## src/rtl/aes_pkg.sv

```systemverilog
`default_nettype none
// ============================================================================
// Module      : aes_pkg
// Description : Shared AES-128 key-schedule constants, state encoding,
//               round-constant lookup and round-key bus offset helper.
// Revision    : 1.0 - initial release
// ============================================================================
package aes_pkg;

    localparam int unsigned AES_NR     = 10;   // rounds for AES-128
    localparam int unsigned AES_NK     = 4;    // 32-bit words per key
    localparam int unsigned AES_RK_W   = 128;  // round-key width
    localparam int unsigned AES_WORD_W = 32;   // schedule word width

    typedef enum logic [0:0] {
        ST_IDLE   = 1'b0,
        ST_EXPAND = 1'b1
    } ke_state_t;

    // Round constant for rounds 1..10; other indices never occur.
    function automatic logic [7:0] aes_rcon(input logic [3:0] round);
        logic [7:0] rc;
        rc = 8'h00;
        case (round)
            4'd1:    rc = 8'h01;
            4'd2:    rc = 8'h02;
            4'd3:    rc = 8'h04;
            4'd4:    rc = 8'h08;
            4'd5:    rc = 8'h10;
            4'd6:    rc = 8'h20;
            4'd7:    rc = 8'h40;
            4'd8:    rc = 8'h80;
            4'd9:    rc = 8'h1b;
            4'd10:   rc = 8'h36;
            default: rc = 8'h00;
        endcase
        return rc;
    endfunction

    // Bit offset of round key i within the flat round-key bus.
    function automatic int unsigned rk_offset(input int unsigned i);
        return AES_RK_W * i;
    endfunction

endpackage
`default_nettype wire

```

## src/rtl/aes_sbox.sv

```systemverilog
`default_nettype none
// ============================================================================
// Module      : aes_sbox
// Description : Combinational AES forward S-box (8-bit lookup, no clock).
// Ports       : data_in  - input byte
//               data_out - substituted byte
// Revision    : 1.0 - initial release
// ============================================================================
module aes_sbox (
    input  logic [7:0] data_in,
    output logic [7:0] data_out
);

    localparam logic [7:0] SBOX_TABLE [0:255] = '{
        8'h63, 8'h7c, 8'h77, 8'h7b, 8'hf2, 8'h6b, 8'h6f, 8'hc5, 8'h30, 8'h01, 8'h67, 8'h2b, 8'hfe, 8'hd7, 8'hab, 8'h76,
        8'hca, 8'h82, 8'hc9, 8'h7d, 8'hfa, 8'h59, 8'h47, 8'hf0, 8'had, 8'hd4, 8'ha2, 8'haf, 8'h9c, 8'ha4, 8'h72, 8'hc0,
        8'hb7, 8'hfd, 8'h93, 8'h26, 8'h36, 8'h3f, 8'hf7, 8'hcc, 8'h34, 8'ha5, 8'he5, 8'hf1, 8'h71, 8'hd8, 8'h31, 8'h15,
        8'h04, 8'hc7, 8'h23, 8'hc3, 8'h18, 8'h96, 8'h05, 8'h9a, 8'h07, 8'h12, 8'h80, 8'he2, 8'heb, 8'h27, 8'hb2, 8'h75,
        8'h09, 8'h83, 8'h2c, 8'h1a, 8'h1b, 8'h6e, 8'h5a, 8'ha0, 8'h52, 8'h3b, 8'hd6, 8'hb3, 8'h29, 8'he3, 8'h2f, 8'h84,
        8'h53, 8'hd1, 8'h00, 8'hed, 8'h20, 8'hfc, 8'hb1, 8'h5b, 8'h6a, 8'hcb, 8'hbe, 8'h39, 8'h4a, 8'h4c, 8'h58, 8'hcf,
        8'hd0, 8'hef, 8'haa, 8'hfb, 8'h43, 8'h4d, 8'h33, 8'h85, 8'h45, 8'hf9, 8'h02, 8'h7f, 8'h50, 8'h3c, 8'h9f, 8'ha8,
        8'h51, 8'ha3, 8'h40, 8'h8f, 8'h92, 8'h9d, 8'h38, 8'hf5, 8'hbc, 8'hb6, 8'hda, 8'h21, 8'h10, 8'hff, 8'hf3, 8'hd2,
        8'hcd, 8'h0c, 8'h13, 8'hec, 8'h5f, 8'h97, 8'h44, 8'h17, 8'hc4, 8'ha7, 8'h7e, 8'h3d, 8'h64, 8'h5d, 8'h19, 8'h73,
        8'h60, 8'h81, 8'h4f, 8'hdc, 8'h22, 8'h2a, 8'h90, 8'h88, 8'h46, 8'hee, 8'hb8, 8'h14, 8'hde, 8'h5e, 8'h0b, 8'hdb,
        8'he0, 8'h32, 8'h3a, 8'h0a, 8'h49, 8'h06, 8'h24, 8'h5c, 8'hc2, 8'hd3, 8'hac, 8'h62, 8'h91, 8'h95, 8'he4, 8'h79,
        8'he7, 8'hc8, 8'h37, 8'h6d, 8'h8d, 8'hd5, 8'h4e, 8'ha9, 8'h6c, 8'h56, 8'hf4, 8'hea, 8'h65, 8'h7a, 8'hae, 8'h08,
        8'hba, 8'h78, 8'h25, 8'h2e, 8'h1c, 8'ha6, 8'hb4, 8'hc6, 8'he8, 8'hdd, 8'h74, 8'h1f, 8'h4b, 8'hbd, 8'h8b, 8'h8a,
        8'h70, 8'h3e, 8'hb5, 8'h66, 8'h48, 8'h03, 8'hf6, 8'h0e, 8'h61, 8'h35, 8'h57, 8'hb9, 8'h86, 8'hc1, 8'h1d, 8'h9e,
        8'he1, 8'hf8, 8'h98, 8'h11, 8'h69, 8'hd9, 8'h8e, 8'h94, 8'h9b, 8'h1e, 8'h87, 8'he9, 8'hce, 8'h55, 8'h28, 8'hdf,
        8'h8c, 8'ha1, 8'h89, 8'h0d, 8'hbf, 8'he6, 8'h42, 8'h68, 8'h41, 8'h99, 8'h2d, 8'h0f, 8'hb0, 8'h54, 8'hbb, 8'h16
    };

    assign data_out = SBOX_TABLE[data_in];

endmodule
`default_nettype wire

```

## src/rtl/aes_key_expansion.sv

```systemverilog
`default_nettype none
// ============================================================================
// Module      : aes_key_expansion
// Description : Iterative AES-128 key schedule. Latches a cipher key and
//               derives one round key per clock into an 11-entry bank, then
//               flags the complete schedule with keys_ready.
// Ports       : clk        - system clock (rising edge)
//               rst_n      - asynchronous active-low reset
//               key_valid  - start request, honoured only while idle
//               key_in     - 128-bit cipher key (w0 = key_in[127:96])
//               busy       - expansion in progress
//               keys_ready - round_keys holds a full schedule
//               round_keys - key i at [128*i +: 128], i = 0..10
// Revision    : 1.0 - initial release
// ============================================================================
module aes_key_expansion
    import aes_pkg::*;
#(
    parameter int unsigned NR = AES_NR
) (
    input  logic                        clk,
    input  logic                        rst_n,
    input  logic                        key_valid,
    input  logic [AES_RK_W-1:0]         key_in,
    output logic                        busy,
    output logic                        keys_ready,
    output logic [(NR+1)*AES_RK_W-1:0]  round_keys
);

    generate
        if (NR != AES_NR) begin : g_nr_check
            $error("aes_key_expansion supports only NR = 10 (AES-128)");
        end
    endgenerate

    localparam logic [3:0] LAST_ROUND = 4'(NR);

    ke_state_t              r_state;
    ke_state_t              w_state_next;
    logic [3:0]             r_counter;
    logic                   r_busy;
    logic                   r_keys_ready;
    logic [AES_RK_W-1:0]    r_bank [0:NR];

    logic [3:0]             w_prev_idx;
    logic [AES_RK_W-1:0]    w_prev;
    logic [AES_WORD_W-1:0]  w_w0, w_w1, w_w2, w_w3;
    logic [AES_WORD_W-1:0]  w_rot;
    logic [AES_WORD_W-1:0]  w_sub;
    logic [AES_WORD_W-1:0]  w_t;
    logic [AES_WORD_W-1:0]  w_n0, w_n1, w_n2, w_n3;

    // Counter is 0 only in IDLE, where the schedule result is unused;
    // clamping keeps the bank read in range.
    assign w_prev_idx = (r_counter == 4'd0) ? 4'd0 : (r_counter - 4'd1);
    assign w_prev     = r_bank[w_prev_idx];

    assign w_w0 = w_prev[127:96];
    assign w_w1 = w_prev[95:64];
    assign w_w2 = w_prev[63:32];
    assign w_w3 = w_prev[31:0];

    // RotWord: {b0,b1,b2,b3} -> {b1,b2,b3,b0}
    assign w_rot = {w_w3[23:0], w_w3[31:24]};

    generate
        for (genvar gi = 0; gi < 4; gi++) begin : g_subword
            aes_sbox u_sbox (
                .data_in  (w_rot[8*gi +: 8]),
                .data_out (w_sub[8*gi +: 8])
            );
        end
    endgenerate

    assign w_t  = w_sub ^ {aes_rcon(r_counter), 24'h000000};
    assign w_n0 = w_w0 ^ w_t;
    assign w_n1 = w_w1 ^ w_n0;
    assign w_n2 = w_w2 ^ w_n1;
    assign w_n3 = w_w3 ^ w_n2;

    // ------------------------------------------------------------------
    // State register
    // ------------------------------------------------------------------
    always_ff @(posedge clk or negedge rst_n) begin
        if (!rst_n) begin
            r_state <= ST_IDLE;
        end else begin
            r_state <= w_state_next;
        end
    end

    // ------------------------------------------------------------------
    // Next-state logic
    // ------------------------------------------------------------------
    always_comb begin
        w_state_next = r_state;
        case (r_state)
            ST_IDLE: begin
                if (key_valid) begin
                    w_state_next = ST_EXPAND;
                end
            end
            ST_EXPAND: begin
                if (r_counter == LAST_ROUND) begin
                    w_state_next = ST_IDLE;
                end
            end
            default: w_state_next = ST_IDLE;
        endcase
    end

    // ------------------------------------------------------------------
    // Counter, flags and round-key bank
    // ------------------------------------------------------------------
    always_ff @(posedge clk or negedge rst_n) begin
        if (!rst_n) begin
            r_counter    <= 4'd0;
            r_busy       <= 1'b0;
            r_keys_ready <= 1'b0;
            for (int i = 0; i <= int'(NR); i++) begin
                r_bank[i] <= '0;
            end
        end else begin
            case (r_state)
                ST_IDLE: begin
                    if (key_valid) begin
                        // Entries 1..NR stay stale until rewritten.
                        r_bank[0]    <= key_in;
                        r_counter    <= 4'd1;
                        r_busy       <= 1'b1;
                        r_keys_ready <= 1'b0;
                    end
                end
                ST_EXPAND: begin
                    r_bank[r_counter] <= {w_n0, w_n1, w_n2, w_n3};
                    if (r_counter == LAST_ROUND) begin
                        r_counter    <= 4'd0;
                        r_busy       <= 1'b0;
                        r_keys_ready <= 1'b1;
                    end else begin
                        r_counter <= r_counter + 4'd1;
                    end
                end
                default: begin
                    r_counter <= 4'd0;
                    r_busy    <= 1'b0;
                end
            endcase
        end
    end

    assign busy       = r_busy;
    assign keys_ready = r_keys_ready;

    generate
        for (genvar gk = 0; gk <= int'(NR); gk++) begin : g_flat
            assign round_keys[rk_offset(gk) +: AES_RK_W] = r_bank[gk];
        end
    endgenerate

endmodule
`default_nettype wire
```

## config.mk

```make
export PLATFORM = ihp-sg13g2
export DESIGN_NAME = aes_key_expansion
export DESIGN_NICKNAME = d
export VERILOG_FILES = /design/src/rtl/aes_pkg.sv /design/src/rtl/aes_sbox.sv /design/src/rtl/aes_key_expansion.sv
export SDC_FILE = /design/constraint.sdc
export NUM_CORES = 2
export LEC_CHECK = 0
export BUFFER_PORTS_ARGS = -buffer_cell sg13g2_buf_2
export CAP_MARGIN = 40
export CELL_PAD_IN_SITES_DETAIL_PLACEMENT = 1
export CELL_PAD_IN_SITES_GLOBAL_PLACEMENT = 2
export CORE_MARGIN = 25
export CORE_UTILIZATION = 40
export CTS_BUF_LIST = sg13g2_buf_16
export DETAILED_ROUTE_END_ITERATION = 7
export HOLD_SLACK_MARGIN = 0.12
export PLACE_DENSITY_LB_ADDON = 0.1
export SLEW_MARGIN = 20
export SYNTH_ARGS = -nofsm -noshare
export SYNTH_HDL_FRONTEND = slang
export SYNTH_SLANG_ARGS = --single-unit
```

## constraint.sdc

```tcl
create_clock -name clk -period 4.7 [get_ports clk]
set_input_delay 0.705 -clock clk [delete_from_list [all_inputs] [get_ports clk]]
set_output_delay 0.705 -clock clk [all_outputs]
set_load 0.005 [all_outputs]
```

==> summary.txt <==
Final layout
  • Register area: 69,300 µm²
  • Share of layout cells above drive strength 1: 18.3%
  • Fin util: 47.2%
  • Post-Layout Cell Count: 12,353
  • Multi-input logic area: 74,100 µm²
  • Fin nets: 12,465
  • Area Overhead vs Synth: 17.4%
  • Most frequent cells in the layout: o21ai_1, buf_2, buf_1
  • Most common cell after layout, fill and taps aside: o21ai_1
  • Fillcell total: 26,930

Worst hold path
  • Tightest Hold Check Type: reg -> reg
  • Hold Crit Start: round_keys[1257]
  • Sink of the worst hold path: round_keys[1257]
  • WHS Path Cells: 2

Clock network
  • Clk Latency, worst-skew pair: 0.47 ns
  • Hold buffer count at CTS: 0
  • CTS tree: built
  • Maximum clock path buffer count: 4
  • Inserted Clock Buffers: 226
  • # H-tree levels: 5
  • CTS Root Buffer Type: buf_16
  • Clock sink count: 1,415
  • CTS clock-pin slew for the worst setup and hold paths: 0.03 ns

Logic synthesis
  • Top cells by area, synth: dfrbpq_1, o21ai_1, nand2_1, mux2_1, mux4_1
  • Post-synth cell types: 39
  • Synthesis Warnings: 1
  • Ys flop type: dfrbpq_1
  • Synthesized area per cell: 16.3 µm²
  • Synth Register Bits: 1,415
  • Post-synth design cell area: 159,000 µm²
  • Yosys top cell by area: dfrbpq_1
  • Synth top area share: 43.7%
  • Register area share after synthesis: 43.7%
  • Synth Instances: 9,749
  • Synthesized net count: 9,880

Critical path
  • Worst EP required: 5.02 ns
  • Crit path launch: r_counter[3]
  • CP Max Fanout: 8
  • Arrival time worst endpoint: 4.85 ns
  • Worst r2r src: r_counter[3]
  • CP endpoint kind: register
  • Worst-case reg-to-reg path depth: 19
  • Reg2Reg Setup Slack: 0.17 ns
  • Worst reg2reg path endpoint: round_keys[201]
  • Critical path startpoint category: register
  • Setup Crit Path Kind: reg -> reg

Floorplan
  • IO Count: 1,541
  • Initial Utilization: 40.2%
  • Tapcells: 0
  • Die footprint: 462,000 µm²
  • Die W: 680 µm
  • # rows: 166
  • Core box area: 395,000 µm²
  • Chip height: 680 µm

Global routing
  • Vias in the first global route: 91,598
  • GRT Metal3 Usage: 33.6%
  • Largest net degree at the start of global routing: 17
  • Most used routing layer: Metal2
  • Grt ovf: 0
  • Initial antenna violation count: 7
  • All-layer global routing usage: 19.1%
  • Metal4 Track Usage GR: 2.10%
  • Metal2 Usage GRT: 40.6%
  • First-pass GRT wire length: 948 mm

STA
  • Pins over their fanout limit: 1
  • Worst-margin pin slew: 1.15 ns
  • Final WS setup: 0.166 ns
  • Clock skew: 0.0278 ns
  • Final Max Slew Viols: 0
  • Final min period: 4.53 ns
  • Fin. Hold Viols: 0
  • Slew HR: 54.2%
  • Final setup viols: 0
  • Fmax: 221 MHz
  • Period utilization: 96.5%

Flow run
  • Max_cap viols: 0

Routing
  • DRT antenna net count: 0
  • Wire length on Metal3: 349 mm
  • Drt wl/cell: 58.2 µm
  • Drt total wl: 719 mm
  • Metal4 WL post-DR: 50.1 mm
  • DR iter-0 viols: 8,569
  • # DRC: 0
  • DR pass1 iterations: 5
  • Via count: 92,926
  • Vias per cell: 7.52
  • DRT Metal2 WL: 311 mm

Placement
  • Setup WS pre-CTS: -1.04 ns
  • IO buf count: 1,540
  • Gpl congestion: 0.706
  • DP HPWL: 606 mm
  • Post-Place Cells: 11,982

Status
  • Outcome: finished with violations
  • Failing checks: max-fanout violations
-- final cells by class --
| class | instances | area share [%] |
|---|---|---|
| Multi-Input combinational cell | 6963 | 39.7 |
| Sequential cell | 1415 | 37.2 |
| Timing Repair Buffer | 3675 | 17.1 |
| Clock buffer | 241 | 5.86 |
| Inverter | 53 | 0.158 |
| Antenna cell | 5 | 0.0146 |
| Clock inverter | 1 | 0.00292 |
-- worst max path at each step --
stage	to	slack, ns	cells after the start
2_1_floorplan	round_keys[1039]	1.86	21
3_3_place_gp	round_keys[409]	-0.95	21
3_5_place_dp	round_keys[25]	-1.04	15
4_1_cts	round_keys[832]	0.003	20
5_1_grt	round_keys[776]	-0.02	25
6_report	round_keys[201]	0.17	19
-- synthesized netlist by cell type (88+ instances only) --
master / number
mux2_1: 482
buf_4: 314
nor2_1: 405
a22oi_1: 330
nand2_1: 1709
mux4_1: 201
a221oi_1: 251
and2_1: 88
o21ai_1: 1881
xnor2_1: 176
a21oi_1: 447
nand2b_1: 119
buf_8: 169
buf_2: 334
buf_1: 499
a21o_1: 118
dfrbpq_1: 1415
nand3_1: 220
nor3_1: 133
-- stage by stage --
step	cell area [µm²]	hold slack, ns	setup TNS (ns)
2_1_floorplan	159000	0.278	0
3_3_place_gp	174000	0.282	-30.05
3_5_place_dp	174000	0.289	-41.62
4_1_cts	185000	0.211	0
5_1_grt	186000	0.225	-0.156
6_report	186000	0.297	0
-- layer usage --
| metal | vias up | share of wire (%) |
|---|---|---|
| Metal1 | 40902 | - |
| Metal2 | 46983 | 43 |
| Metal3 | 4711 | 49 |
| Metal4 | 330 | 7.0 |
| Metal5 | - | 1.2 |
-- worst max-delay path, stage by stage (launching register included) --
cell	delay [ns]
dfrbpq_1	0.20
buf_1	0.19
nor2_2	0.13
o21ai_1	0.10
buf_2	0.13
buf_2	0.16
o21ai_1	0.33
nand2_2	0.22
a221oi_1	0.32
buf_1	0.31
nand2_1	0.32
mux2_1	0.18
a21o_1	0.13
a221oi_1	0.17
mux2_1	0.27
xnor2_1	0.17
buf_1	0.32
xnor2_1	0.31
buf_1	0.30
o21ai_1	0.13
-- repair_timing --
action,in CTS,in global routing
setup buffers,25,99
pin swaps,20,56
endpoints found under the setup margin,268,780
resized for setup,7,46
endpoints found under the hold margin,0,0
-- state kept, by name (all words and copies together) (netlist names) --
name        cells
r_state         1
round_keys   1408
busy            1
r_counter       4
keys_ready      1
-- cell families (layout without fill, tap and decap cells) --
| group | after synthesis | count (layout) | share of synthesized area [%] |
|---|---|---|---|
| AOI/OAI and AO/OA | 3031 | 3031 | 18.8 |
| xor gates and xnor gates | 196 | 196 | 1.79 |
| buffers and inverters | 1371 | 3970 | 9.81 |
| DFF | 1415 | 1415 | 43.7 |
| muxes | 683 | 683 | 10.3 |
| other | 0 | 5 | 0 |
| and+or+nand+nor | 3053 | 3053 | 15.6 |
Power is left out: the tool's default activity adds up to more than one toggle a clock period on the data nets, which glitch-free logic cannot reach.
